**src/rtl/prince_pkg.sv**
```systemverilog
// Shared PRINCE constants: nibble width and the forward/inverse S-box tables.
// Also used by the key schedule and the reference model.
package prince_pkg;

    localparam int unsigned NIB_W = 4;

    localparam logic [NIB_W-1:0] PRINCE_SBOX [16] = '{
        4'hB, 4'hF, 4'h3, 4'h2, 4'hA, 4'hC, 4'h9, 4'h1,
        4'h6, 4'h7, 4'h8, 4'h0, 4'hE, 4'h5, 4'hD, 4'h4
    };

    localparam logic [NIB_W-1:0] PRINCE_SBOX_INV [16] = '{
        4'hB, 4'h7, 4'h3, 4'h2, 4'hF, 4'hD, 4'h8, 4'h9,
        4'hA, 4'h6, 4'h4, 4'h0, 4'h5, 4'hE, 4'hC, 4'h1
    };

endpackage

```
**src/rtl/prince_sbox_nib.sv**
```systemverilog
// Single-nibble PRINCE substitution: S when dec_i=0, S^-1 when dec_i=1.
module prince_sbox_nib
    import prince_pkg::*;
(
    input  logic             dec_i,
    input  logic [NIB_W-1:0] a_i,
    output logic [NIB_W-1:0] y_o
);

    always_comb begin
        y_o = dec_i ? PRINCE_SBOX_INV[a_i] : PRINCE_SBOX[a_i];
    end

endmodule

```
**src/rtl/prince_sbox_layer.sv**
```systemverilog
// Pipelined PRINCE S-box layer: NIB parallel nibble substitutions captured into an
// elastic valid/ready pipeline of PIPE stages; the mode bit travels with each beat.
module prince_sbox_layer
    import prince_pkg::*;
#(
    parameter int unsigned NIB  = 16,
    parameter int unsigned PIPE = 1
) (
    input  logic                clk,
    input  logic                rst_n,
    input  logic                flush,
    input  logic                in_valid,
    output logic                in_ready,
    input  logic                in_dec,
    input  logic [NIB*NIB_W-1:0] in_data,
    output logic                out_valid,
    input  logic                out_ready,
    output logic                out_dec,
    output logic [NIB*NIB_W-1:0] out_data
);

    localparam int unsigned W = NIB * NIB_W;

    logic [W-1:0]    sub_data;
    logic [PIPE-1:0] v_q;
    logic [PIPE-1:0] dec_q;
    logic [W-1:0]    dat_q [PIPE];
    logic [PIPE-1:0] adv;
    logic [PIPE-1:0] v_in;
    logic [PIPE-1:0] dec_in;
    logic [W-1:0]    dat_in [PIPE];

    for (genvar gi = 0; gi < NIB; gi++) begin : gen_nib
        prince_sbox_nib u_nib (
            .dec_i (in_dec),
            .a_i   (in_data[gi*NIB_W +: NIB_W]),
            .y_o   (sub_data[gi*NIB_W +: NIB_W])
        );
    end

    // adv[k] = !v[k] || adv[k+1], flattened so no signal feeds back on itself:
    // a stage advances if downstream is ready or any stage from k onward is empty.
    always_comb begin
        logic a;
        a   = 1'b0;
        adv = '0;
        for (int k = 0; k < PIPE; k++) begin
            a = out_ready;
            for (int j = k; j < PIPE; j++) begin
                a = a | ~v_q[j];
            end
            adv[k] = a;
        end
    end

    always_comb begin
        v_in      = '0;
        dec_in    = '0;
        v_in[0]   = in_valid;
        dec_in[0] = in_dec;
        dat_in[0] = sub_data;
        for (int k = 1; k < PIPE; k++) begin
            v_in[k]   = v_q[k-1];
            dec_in[k] = dec_q[k-1];
            dat_in[k] = dat_q[k-1];
        end
    end

    always_ff @(posedge clk or negedge rst_n) begin
        if (!rst_n) begin
            v_q   <= '0;
            dec_q <= '0;
            for (int k = 0; k < PIPE; k++) begin
                dat_q[k] <= '0;
            end
        end else begin
            for (int k = 0; k < PIPE; k++) begin
                if (flush) begin
                    v_q[k] <= 1'b0;
                end else if (adv[k]) begin
                    v_q[k] <= v_in[k];
                    // Bubbles leave the payload untouched.
                    if (v_in[k]) begin
                        dec_q[k] <= dec_in[k];
                        dat_q[k] <= dat_in[k];
                    end
                end
            end
        end
    end

    assign in_ready  = adv[0] & ~flush;
    assign out_valid = v_q[PIPE-1];
    assign out_dec   = dec_q[PIPE-1];
    assign out_data  = dat_q[PIPE-1];

endmodule

```
**config.mk**
```make
export PLATFORM = asap7
export DESIGN_NAME = prince_sbox_layer
export DESIGN_NICKNAME = d
export VERILOG_FILES = /design/src/rtl/prince_pkg.sv /design/src/rtl/prince_sbox_nib.sv /design/src/rtl/prince_sbox_layer.sv
export SDC_FILE = /design/constraint.sdc
export NUM_CORES = 1
export LEC_CHECK = 0
export BUFFER_PORTS_ARGS = -buffer_cell BUFx4_ASAP7_75t_R
export CAP_MARGIN = 10
export CORE_MARGIN = 0.5
export CORE_UTILIZATION = 50
export CORNER = BC
export CTS_CLUSTER_DIAMETER = 25
export DETAILED_ROUTE_END_ITERATION = 10
export GPL_TIMING_DRIVEN = 1
export PLACE_DENSITY = 0.84
export SYNTH_ARGS = -nofsm -noshare
export SYNTH_HDL_FRONTEND = slang
export SYNTH_SLANG_ARGS = --single-unit
```
**constraint.sdc**
```tcl
# times in ps, capacitances in fF
create_clock -name clk -period 180 [get_ports clk]
set_input_delay 36 -clock clk [delete_from_list [all_inputs] [get_ports clk]]
set_output_delay 36 -clock clk [all_outputs]
set_load 1 [all_outputs]
```
Word-level counts from Yosys, hierarchy flattened
Memories as Yosys holds them, arrays and structs flattened.
Cells that the tools add are included.
{"block": "op_classes", "n_lt_le_gt_ge": 16, "n_mux": 82, "bitwise_logic": 20, "n_reduce_logical": 2}
{"op": "$mux W4", "n": 80}
{"op": "$ge A5 B5 Y1 const B", "n": 16}
{"op": "$not A4 Y5", "n": 16}
{"op": "$reduce_and A3 Y1", "n": 1}
{"op": "$mux W1", "n": 2}
{"op": "$not A1 Y1", "n": 2}
{"op": "$reduce_bool A2 Y1", "n": 1}
{"op": "$and A1 B1 Y1", "n": 1}
{"op": "$or A1 B1 Y1", "n": 1}
{"block": "totals", "reg_bits": 66, "rom_bits": 2048, "inputBits": 70, "out_inout_bits": 67, "word_cells": 155, "n_memories": 32}
{"name": "(name not given)", "words": 16, "width": 4, "rd": 1, "rd_ports_with_merged_regs": 0, "wr": 0, "line_no": "prince_sbox_nib.sv:11", "text": "y_o = dec_i ? PRINCE_SBOX_INV[a_i] : PRINCE_SBOX[a_i];"}
{"name": "(name not given)", "words": 16, "width": 4, "rd": 1, "rd_ports_with_merged_regs": 0, "wr": 0, "line_no": "prince_sbox_nib.sv:11"}
{"name": "(name not given)", "words": 16, "width": 4, "rd": 1, "rd_ports_with_merged_regs": 0, "wr": 0, "line_no": "prince_sbox_nib.sv:11"}
{"name": "(name not given)", "words": 16, "width": 4, "rd": 1, "rd_ports_with_merged_regs": 0, "wr": 0, "line_no": "prince_sbox_nib.sv:11"}
{"name": "(name not given)", "words": 16, "width": 4, "rd": 1, "rd_ports_with_merged_regs": 0, "wr": 0, "line_no": "prince_sbox_nib.sv:11"}
{"name": "(name not given)", "words": 16, "width": 4, "rd": 1, "rd_ports_with_merged_regs": 0, "wr": 0, "line_no": "prince_sbox_nib.sv:11"}
{"name": "26 more memories"}

Logic depth before layout (Yosys ltp)
Gate-level depths: netlist of the first run.
{"block": "logic_depth", "word_depth": 5, "depth_mapped": 6, "mapped_depth_nobuf": 4}

Hierarchy
Synthesis of the first run repeated with hierarchy kept, for this count alone.
{"block": "hier_totals", "hier_cells": 841, "hier_area_um2": 104.028}
{"module": "prince_sbox_nib (gen_nib[10].u_nib ...)", "n_inst": 15, "cells_per_inst": 34, "area_per_inst_um2": 3.674, "seq_area_each_um2": 0.000}
{"module": "prince_sbox_layer", "n_inst": 1, "cells_per_inst": 297, "area_per_inst_um2": 45.358, "seq_area_each_um2": 25.019}
{"module": "prince_sbox_nib (gen_nib[0].u_nib)", "n_inst": 1, "cells_per_inst": 34, "area_per_inst_um2": 3.558, "seq_area_each_um2": 0.000}

Worst setup path before layout of the first run
Ideal clock, no wire load.
{"block": "synth_path", "path_kind": "reg2reg", "startpoint": "reg v_q, in the netlist out_valid", "endpoint": "reg dat_q (netlist bit out_data[13])", "setup_ps": 14.7, "arrival_time_ps": 148.4, "required_time_ps": 165.3, "slack_ps": 16.9, "path_stages_with_launch": 6, "path_buffers": 2, "period_less_slack_ps": 163.1, "path_cell_list": "DFFASRHQNx1 -> OR2x2 -> AND3x4 -> BUFx3 -> BUFx3 -> OA21x2"}
{"block": "synth_between", "elab_chain_cells": 3}
{"element": "start: declaration", "line_no": "prince_sbox_layer.sv:25", "text": "logic [PIPE-1:0] v_q;"}
{"element": "start signal: indexed assignment", "line_no": "prince_sbox_layer.sv:81", "text": "v_q[k] <= v_in[k];"}
{"element": "$not A1 Y1", "line_no": "prince_sbox_layer.sv:50", "text": "a = a | ~v_q[j];"}
{"element": "$or A1 B1 Y1", "line_no": "prince_sbox_layer.sv:50"}
{"element": "$reduce_and A3 Y1 (no source line)"}
{"element": "end signal: indexed assignment", "line_no": "prince_sbox_layer.sv:85", "text": "dat_q[k] <= dat_in[k];"}
{"element": "end: declaration", "line_no": "prince_sbox_layer.sv:27", "text": "logic [W-1:0] dat_q [PIPE];"}
No other way between the ends.
A chain may end at the register's enable or synchronous reset.

Final worst setup path of the first run
{"block": "layout_path", "startpoint": "reg v_q, in the netlist out_valid", "endpoint": "reg dat_q (netlist bit out_data[54])"}
The elaborated chain is that of the path after synthesis.

==> out/metrics.yaml, run 1 <==
synth:
  yosysMostFrequentCell: "INVx1"
  synth-seq-cells: 66
  yosysTopAreaCell: "DFFASRHQNx1"
  synthFlopType: "DFFASRHQNx1"
  synth_top_cells_by_count: "INVx1 (130), DFFASRHQNx1 (66), BUFx2 (64)"
  synthCells: 747
  async_reset_ff_share_pct: 100
  synth_top_area_share_pct: 27.7
  synth_area_sq_um: 90.5
  syn_avg_cell_area_sq_um: 0.121
  yosysSeqAreaShare_pct: 27.7
  synthTopCellsByArea: "DFFASRHQNx1 (28%), AO221x1 (7.7%), INVx1 (6.3%), OA211x2 (5.9%), AO21x1 (5.4%)"
  yosys_warnings: 1
  ys_types: 37
sta:
  finalSetupViolCount: 5
  tns_ps: -6.93
  fin_crit_ps: 184
  setup_ws_ps: -4.11
  rsz0062_at_grt: "yes"
  clock_skew_ps: 2.27
  drv_slew: 0
  slew_headroom_pct: 74.4
  max_freq_mhz: 5430
  hold_violations: 0
  min_period_over_period_pct: 102
  tightest_slew_ps: 81.9
global_routing:
  grt_max_degree: 33
  overflow: 0
  grt_pass1_wl_um: 3000
  grt_pass1_vias: 6554
  grt_use_total_pct: 10.9
placement:
  port_buffers: 136
  gp_congestion: 0.552
  preCtsSetupSlack_ps: 6.41
  dp_hpwl_um: 1360
cts:
  cts_max_path_buffers: 2
  clock_sinks: 66
  insertion_delay_ps: 47
  root_buffer: "BUFx4"
  h-tree-depth: 3
  cts_buffers: 9
  cts_tree: "done"
  clkSlewWorstSetupHoldPaths_ps: 16
status:
  violations: "setup timing"
  status: "finished, violations left"
final_layout:
  drive_gt1_share_pct: 40.1
  postLayoutCoreUtil_pct: 61.2
  antenna_cells: 0
  area_growth_pct: 19.9
  nets: 975
  num-fill-cells: 933
floorplan:
  die_y_um: 14.5
  num_rows: 49
  die_w_um: 14.5
  initial_core_util_pct: 51.1
  core_area_sq_um: 177
  ioPinCount: 137
  die_area_sq_um: 209
worst_setup_path:
  ff2ff_path_depth: 6
  end_kind: "register"
  required_ps: 213
  rrSetupSlack_ps: -4
  worstPathMaxFanout: 25
  r2r-end: "out_data[54]$_DFFE_PN0P_"
  crit_start: "out_valid$_DFFE_PN0P_"
  critPathKind: "register to register"
  arrival_ps: 217
  reg2reg_from: "out_valid$_DFFE_PN0P_"
  crit_path_start_kind: "register"
routing:
  dr_total_vias: 7441
  first_iter_violations: 215
  first_pass_iters: 4
  wl_m4_um: 198
  wl_m2_um: 729
  wl_per_cell_um: 1.90
  routed_wl_um: 1910
  via_per_inst: 7.38
  ant_nets: 0
  drc: 0
  m3_length_um: 923
pwr:
  p_comb_share_pct: 43.6
  p_int_uw: 1310
  netSwitchingFraction_pct: 32.1
  p_leak_uw: 0.0586
  p_sw_uw: 620
  design_power_total_uw: 1930
  power.density_nw_per_um2: 17800
  clkPwrFrac_pct: 21.8
  seq_power_share_pct: 34.6
  ir_drop_mv: 4.74
run:
  drv_cap: 0
worst_hold_path:
  hp-class: "primary input to async pin"
-- layout by cell type (no fill, tap or decap), types with 2 or more instances in the layout --
cell type | netlist | final
BUFx4 | 0 | 144
INVx1 | 130 | 130
DFFASRHQNx1 | 66 | 66
TIEHIx1 | 1 | 66
AO21x1 | 56 | 56
AO221x1 | 48 | 48
OA21x2 | 47 | 47
OA211x2 | 46 | 46
AND3x1 | 32 | 32
OR2x2 | 27 | 27
AOI21x1 | 27 | 27
OR3x1 | 27 | 26
NAND2x1 | 26 | 26
AND2x2 | 24 | 24
NOR2x1 | 17 | 17
AO22x1 | 17 | 17
XNOR2x2 | 15 | 15
AOI221x1 | 13 | 13
BUFx3 | 9 | 11
BUFx6f | 4 | 9
OA31x2 | 8 | 8
OAI21x1 | 8 | 8
XOR2x2 | 6 | 6
MAJx2 | 5 | 5
OA22x2 | 5 | 5
BUFx2 | 64 | 5
AOI22x1 | 4 | 4
NAND3x1 | 4 | 4
AND4x2 | 1 | 2
OAI22x1 | 2 | 2
BUFx12 | 0 | 2
-- what timing repair did --
action / 4_1_cts / 5_1_grt
hold buffers: 1 / 0
endpoints found under the setup margin: 1 / 26
hold endpoints to repair: 2 / 0
gates cloned: 0 / 2
gates resized for setup: 0 / 7
pin swaps: 1 / 1
setup buffers: 2 / 1
-- power groups by stage --
stage	registers, uW	logic [uW]	clock network (uW)
2_1_floorplan	672	560	0
3_3_place_gp	682	830	0
3_5_place_dp	681	835	0
4_1_cts	670	839	426
5_1_grt	675	881	443
6_report	669	843	422
-- worst max-delay path by stage --
stage	endpoint	cells past startpoint
2_1_floorplan	out_data[13]$_DFFE_PN0P_	5
3_3_place_gp	out_data[55]$_DFFE_PN0P_	6
3_5_place_dp	out_data[23]$_DFFE_PN0P_	6
4_1_cts	out_data[54]$_DFFE_PN0P_	6
5_1_grt	out_data[54]$_DFFE_PN0P_	6
6_report	out_data[54]$_DFFE_PN0P_	6
-- metrics by stage --
stage          hold WS [ps]  std cells  cell area (sq um)
2_1_floorplan          19.1        812               93.3
3_3_place_gp           38.1        986                106
3_5_place_dp           38.4        986                106
4_1_cts                6.27       1005                108
5_1_grt                4.36       1008                109
6_report               5.73       1008                109
-- per-layer routing --
metal | share of wire [%] | GRT usage (%)
M3 | 48 | 20.9
M6 | 0 | 0
M4 | 10 | 2.66
M2 | 38 | 26.3
M5 | 3.2 | 3.44
M7 | 0 | 0
-- state kept, by name (all words and copies together), names as in the netlist --
signal / cells
out_data: 64
out_dec: 1
out_valid: 1
-- final cells by class --
type	count	area (sq um)	share of cell area, %
clock buffers	15	1.68	1.55
clock inverters	1	0.0729	0.0672
inverters	131	5.74	5.29
multi-input cells	473	53.8	49.5
flip-flops and latches	66	25.0	23.1
well taps	98	2.86	2.63
tie cells	66	2.89	2.66
repair buffers	158	16.5	15.2
-- worst max-delay path, stage by stage (launching register included) --
cell,delay [ps]
DFFASRHQNx1,43
BUFx3,16
NOR2x1,10
OR3x2,33
BUFx6f,24
AO221x1,29
OAI21x1,6
-- cells by family after synthesis --
family	after synthesis	share of synthesized area [%]
xor gates and xnor gates	21	3.72
DFF	66	27.7
buffers and inverters	209	13.1
AOI/OAI and AO/OA	283	38.4
other	1	0.0483
and+or+nand+nor	162	16.3
adders and majority gates	5	0.725
Note: power is estimated with default switching activity, not from simulation.
==> run 2: changes to the inputs <==
- PLACE_DENSITY: 0.84 -> 0.83
- SYNTH_HIERARCHICAL: default -> 1
- SYNTH_MINIMUM_KEEP_SIZE: default -> 0
==> out/metrics.yaml, run 2 <==
status:
  status: "finished, final reports clean"  # was finished, violations left
sta:
  max_freq_mhz: 5600  # was 5430 MHz
  rsz0062_at_grt: "yes"  # unchanged
  slew_headroom_pct: 79.1  # was 74.4%
  drv_slew: 0  # unchanged
  fin_crit_ps: 179  # was 184 ps
  min_period_over_period_pct: 99.2  # was 102%
  tightest_slew_ps: 66.7  # was 81.9 ps
  setup_ws_ps: 1.46  # was -4.11 ps
  hold_violations: 0  # unchanged
  clock_skew_ps: 3.69  # was 2.27 ps
  finalSetupViolCount: 0  # was 5
cts:
  h-tree-depth: 3  # unchanged
  cts_buffers: 9  # unchanged
  cts_tree: "done"  # unchanged
  root_buffer: "BUFx4"  # unchanged
  clock_sinks: 66  # unchanged
  insertion_delay_ps: 48  # was 47 ps
  clkSlewWorstSetupHoldPaths_ps: 19  # was 16 ps
  cts_max_path_buffers: 2  # unchanged
pwr:
  power.density_nw_per_um2: 17300  # was 17800 nW/um^2
  ir_drop_mv: 5.11  # was 4.74 mV
  design_power_total_uw: 1980  # was 1930 uW
  p_leak_uw: 0.0614  # was 0.0586 uW
placement:
  post-place-cells: 1090  # was 986
  gp_congestion: 0.572  # was 0.552
  dp_hpwl_um: 1480  # was 1360 um
  preCtsSetupSlack_ps: -31.8  # was 6.41 ps
  port_buffers: 136  # unchanged
worst_setup_path:
  arrival_ps: 143  # was 217 ps
  end_kind: "primary output"  # was register
  critPathKind: "register to primary output"  # was register to register
  crit_path_start_kind: "register"  # unchanged
  worstPathMaxFanout: 2  # was 25
  required_ps: 144  # was 213 ps
synth:
  synth_top_cells_by_count: "INVx1 (99), OA21x2 (80), AO21x2 (66), DFFASRHQNx1 (66), AND4x1 (65)"  # was INVx1 (130), DFFASRHQNx1 (66), BUFx2 (64)
  yosysSeqAreaShare_pct: 24.1  # was 27.7%
  synthFlopType: "DFFASRHQNx1"  # unchanged
  async_reset_ff_share_pct: 100  # unchanged
  synthTopCellsByArea: "DFFASRHQNx1 (24%), OA21x2 (7.8%), AO21x2 (6.5%), AND4x1 (6.4%), BUFx12f (5.6%)"  # was DFFASRHQNx1 (28%), AO221x1 (7.7%), INVx1 (6.3%), OA211x2 (5.9%), AO21x1 (5.4%)
  synth_area_sq_um: 104  # was 90.5 sq um
  yosysMostFrequentCell: "INVx1"  # unchanged
  ys_types: 30  # was 37
  yosys_warnings: 48  # was 1
  yosysTopAreaCell: "DFFASRHQNx1"  # unchanged
  syn_avg_cell_area_sq_um: 0.124  # was 0.121 sq um
  synth_top_area_share_pct: 24.1  # was 27.7%
  synthCells: 841  # was 747
  synth-seq-cells: 66  # unchanged
final_layout:
  antenna_cells: 0  # unchanged
  postLayoutCoreUtil_pct: 55.6  # was 61.2%
  final_cell_mix: "BUFx4 (144), INVx1 (99), OA21x2 (80)"  # was BUFx4 (144), INVx1 (130), DFFASRHQNx1 (66), TIEHIx1 (66), AO21x1 (56)
  final_common_cell: "BUFx4"  # unchanged
  drive_gt1_share_pct: 46.5  # was 40.1%
  area_growth_pct: 9.91  # was 19.9%
  nets: 1068  # was 975
  final_cells: 1108  # was 1008
  largest_reg_flops: 64  # unchanged
floorplan:
  ioPinCount: 137  # unchanged
  die_w_um: 15.4  # was 14.5 um
  initial_core_util_pct: 50.6  # was 51.1%
  die_area_sq_um: 238  # was 209 sq um
  num_rows: 53  # was 49
  die_y_um: 15.4  # was 14.5 um
  core_area_sq_um: 206  # was 177 sq um
global_routing:
  grt_pass1_vias: 7513  # was 6554
  grt_pass1_wl_um: 3320  # was 3000 um
  grt_use_total_pct: 10.1  # was 10.9%
  grt_max_degree: 42  # was 33
  overflow: 0  # unchanged
routing:
  wl_m4_um: 202  # was 198 um
  wl_m2_um: 763  # was 729 um
  wl_per_cell_um: 1.81  # was 1.90 um
  first_iter_violations: 192  # was 215
  first_pass_iters: 4  # unchanged
  ant_nets: 0  # unchanged
  m3_length_um: 957  # was 923 um
  top_layer: "M5"  # unchanged
  via_per_inst: 7.45  # was 7.38
  dr_total_vias: 8256  # was 7441
  routed_wl_um: 2010  # was 1910 um
  drc: 0  # unchanged
worst_hold_path:
  hp-class: "primary input to register"  # was primary input to async pin
run:
  drv_cap: 0  # unchanged
-- run 2: changes by cell type after synthesis, moves of 17 or more --
cell     previous run  this run
OA21x2             47        80
AO221x1            48        16
INVx2               1        33
BUFx6f              4        36
OA211x2            46        16
AOI21x1            27         1
NAND2x1            26        48
AO21x2              0        66
BUFx12f             0        22
INVx1             130        99
AND4x1              0        65
AO22x1             17         0
BUFx2              64        12
-- run 2: repair_timing --
action	in CTS	in global routing
endpoints found under the setup margin	1	36
hold buffers	2	0
setup buffers	1	0
pin swaps	1	8
gates resized for setup	2	4
endpoints found under the hold margin	15	0
-- run 2: critical path, stage by stage (launching register included) --
cell,delay [ps]
DFFASRHQNx1,48
OR2x6,22
AND2x4,13
BUFx6f,11
-- run 2: cell families (layout without fill, tap and decap cells) --
| kind of cell | after synthesis | count (layout) | share of synthesized area (%) |
|---|---|---|---|
| AO/OA/AOI/OAI | 306 | 306 | 33.2 |
| buffers and inverters | 240 | 336 | 22.4 |
| AND/OR/NAND/NOR | 228 | 228 | 20.4 |
| flip-flops | 66 | 66 | 24.1 |
| other | 1 | 66 | 0.0420 |
-- run 2: final timing paths --
kind / start / to / slack (ps) / depth (start not counted)
max in group asynchronous: rst_n / out_data[51]$_DFFE_PN0P_ / 118 / 3
min reg2reg: out_data[0]$_DFFE_PN0P_ / out_data[0]$_DFFE_PN0P_ / 49 / 2
min in group asynchronous: rst_n / out_data[18]$_DFFE_PN0P_ / 11 / 2
max: out_valid$_DFFE_PN0P_ / in_ready / 1 / 3
max reg2reg: out_valid$_DFFE_PN0P_ / out_data[11]$_DFFE_PN0P_ / 1 / 5
min: flush / out_valid$_DFFE_PN0P_ / 7 / 3
-- run 2: final cells by class --
class                           instances  area [sq um]
Timing Repair Buffer                  173          18.1
Fill cell                            1099          91.2
Clock buffer                           14          1.75
Tap cell                              106          3.09
Sequential cell                        66          25.0
Inverter                              148          7.65
Tie cell                               66          2.89
Multi-Input combinational cell        534          55.8
Clock inverter                          1        0.0729
-- run 2: report_power, final --
group | internal [uW] | total [uW] | switching (uW) | leakage [uW]
combinational | 523 | 933 | 410 | 0.0524
clock | 241 | 447 | 206 | 0.00146
sequential | 572 | 601 | 28.9 | 0.00751
total | 1340 | 1980 | 645 | 0.0614
-- run 2: through the flow --
stage               hold WS, ps  instance area [sq um]  TNS (ps)
floorplan                  19.1                    107         0
global placement           47.6                    112     -1219
detailed placement         47.9                    112     -1279
CTS                        6.13                    114         0
global route               4.29                    114     -3.56
finish                     7.43                    114         0
-- run 2: layer usage --
metal,vias up,track usage [%]
M3,507,19.4
M4,81,2.63
M1,3192,-
M5,0,3.47
M7,-,0
M2,4476,24.1
M6,0,0
==> run 3: changes to the inputs <==
- CORE_MARGIN: 0.5 -> 1
- CORE_UTILIZATION: 50 -> 58
- PLACE_DENSITY: 0.83 -> 0.93
==> out/metrics.yaml, run 3 (same netlist as run 2, synthesis figures left out) <==
status:
  status: "finished, violations left"  # was finished, final reports clean
  violations: "setup timing"
global_routing:
  overflow: 0  # unchanged
  grt_pass1_vias: 7416  # was 7513
  grt_use_total_pct: 10.6  # was 10.1%
  grt_max_degree: 67  # was 42
  grt_pass1_wl_um: 3440  # was 3320 um
final_layout:
  area_growth_pct: 8.83  # was 9.91%
  final_common_cell: "BUFx4"  # unchanged
  largest_reg_flops: 64  # unchanged
  final_cell_mix: "BUFx4 (144), INVx1 (99), OA21x2 (80)"  # unchanged
  num-fill-cells: 851  # was 1099
  antenna_cells: 0  # unchanged
  final_cells: 1087  # was 1108
  drive_gt1_share_pct: 45.8  # was 46.5%
  nets: 1054  # was 1068
placement:
  post-place-cells: 1069  # was 1090
  dp_hpwl_um: 1500  # was 1480 um
  port_buffers: 136  # unchanged
  gp_congestion: 0.586  # was 0.572
worst_setup_path:
  worstPathMaxFanout: 40  # was 2
  required_ps: 212  # was 144 ps
  r2r-end: "out_data[17]$_DFFE_PN0P_"  # was out_data[11]$_DFFE_PN0P_
  arrival_ps: 220  # was 143 ps
  end_kind: "register"  # was primary output
  critPathMaxStageDelay_ps: 49  # was 48 ps
  reg2reg_from: "out_valid$_DFFE_PN0P_"  # unchanged
  crit_chain: "OR2x6, BUFx4f, NAND3x2, BUFx12f, AO21x2"  # was OR2x6, AND2x4, BUFx6f
  rrSetupSlack_ps: -7  # was 1 ps
  slowest_stage: "DFFASRHQNx1"  # unchanged
  ff2ff_path_depth: 5  # unchanged
  crit_path_start_kind: "register"  # unchanged
  critPathKind: "register to register"  # was register to primary output
sta:
  fin_crit_ps: 187  # was 179 ps
  rsz0062_at_grt: "yes"  # unchanged
  finalSetupViolCount: 22  # was 0
  drv_slew: 0  # unchanged
  slew_headroom_pct: 58.2  # was 79.1%
  tightest_slew_ps: 134  # was 66.7 ps
  clock_skew_ps: 3.74  # was 3.69 ps
  hold_violations: 0  # unchanged
  setup_ws_ps: -7.38  # was 1.46 ps
  min_period_over_period_pct: 104  # was 99.2%
  max_freq_mhz: 5340  # was 5600 MHz
routing:
  via_per_inst: 7.73  # was 7.45
  wl_m4_um: 281  # was 202 um
  first_pass_iters: 4  # unchanged
  wl_per_cell_um: 1.96  # was 1.81 um
  routed_wl_um: 2130  # was 2010 um
  drc: 0  # unchanged
  first_iter_violations: 372  # was 192
  m3_length_um: 1040  # was 957 um
  wl_m2_um: 729  # was 763 um
  dr_total_vias: 8402  # was 8256
  ant_nets: 0  # unchanged
worst_hold_path:
  hold_start: "flush"  # unchanged
  hp-class: "primary input to register"  # unchanged
  min_path_cells: 3  # unchanged
  min_to: "out_valid$_DFFE_PN0P_"  # unchanged
floorplan:
  ioPinCount: 137  # unchanged
  initial_core_util_pct: 59.0  # was 50.6%
  num_rows: 49  # was 53
  die_y_um: 15.4  # about the same
  die_w_um: 15.4  # about the same
  die_area_sq_um: 237  # was 238 sq um
  core_area_sq_um: 176  # was 206 sq um
run:
  drv_cap: 0  # unchanged
cts:
  clkSlewWorstSetupHoldPaths_ps: 18  # was 19 ps
  cts_tree: "done"  # unchanged
  clock_sinks: 66  # unchanged
  root_buffer: "BUFx4"  # unchanged
  cts_max_path_buffers: 2  # unchanged
  insertion_delay_ps: 47  # was 48 ps
  cts_buffers: 9  # unchanged
  h-tree-depth: 3  # unchanged
pwr:
  power.density_nw_per_um2: 17900  # was 17300 nW/um^2
  design_power_total_uw: 2030  # was 1980 uW
  ir_drop_mv: 5.31  # was 5.11 mV
  p_leak_uw: 0.0608  # was 0.0614 uW
## run 3: worst max-delay path by stage
stage | start | to | slack [ps] | depth (start not counted)
floorplan | in_data[1] | out_data[2]$_DFFE_PN0P_ | 28 | 6
global placement | in_dec | out_data[22]$_DFFE_PN0P_ | -22 | 8
detailed placement | in_dec | out_data[22]$_DFFE_PN0P_ | -24 | 8
CTS | out_valid$_DFFE_PN0P_ | in_ready | 0.4 | 3
global route | out_valid$_DFFE_PN0P_ | in_ready | -5 | 3
finish | out_valid$_DFFE_PN0P_ | out_data[17]$_DFFE_PN0P_ | -7 | 5
## run 3: what timing repair did
action / in CTS / in global routing
hold buffers: 1 / 0
pin swaps: 1 / 1
hold endpoints to repair: 1 / 0
resized for setup: 5 / 4
setup buffers: 1 / 0
setup endpoints to repair: 1 / 53
## run 3: layout make-up
type                            instances  area (sq um)  area share [%]
Tap cell                               98          2.86            2.52
Timing Repair Buffer                  159          16.9            15.0
Multi-Input combinational cell        534          55.8            49.3
Clock inverter                          2         0.175           0.155
Clock buffer                           14          1.91            1.69
Tie cell                               66          2.89            2.55
Sequential cell                        66          25.0            22.1
Inverter                              148          7.65            6.76
## run 3: critical path, delay by kind of cell, from the launching register on
family	cells	cell delay, ps
flip-flops	1	49
buffers and inverters	2	41
AO/OA/AOI/OAI	1	23
AND/OR/NAND/NOR	2	42
## run 3: metrics by stage
stage | setup TNS [ps] | instance area (sq um) | hold slack [ps] | utilization [%] | setup slack, ps
final | -111 | 113 | 8.01 | 64.2 | -7.38
after CTS | 0 | 113 | 6.54 | 64.0 | 0.446
after global routing | -69.8 | 113 | 5.39 | 64.2 | -4.87
after floorplan | 0 | 107 | 19.1 | - | 27.5
after global placement | -1016 | 110 | 47.6 | 62.6 | -22.1
after detailed placement | -1082 | 110 | 47.8 | 62.6 | -23.7
## run 3: report_power, final
group	leakage (uW)	internal [uW]	switching, uW
combinational	0.0516	517	413
clock	0.00173	275	219
sequential	0.00751	572	29.4
total	0.0608	1360	661
## run 3: layer usage
| metal | GRT usage (%) | vias to the layer above | part of all wire [%] |
|---|---|---|---|
| M7 | 0 | - | 0 |
| M6 | 0 | 0 | 0 |
| M5 | 3.34 | 0 | 3.9 |
| M4 | 3.57 | 85 | 13 |
| M3 | 20.6 | 699 | 49 |
| M2 | 24.3 | 4452 | 34 |
| M1 | - | 3166 | - |
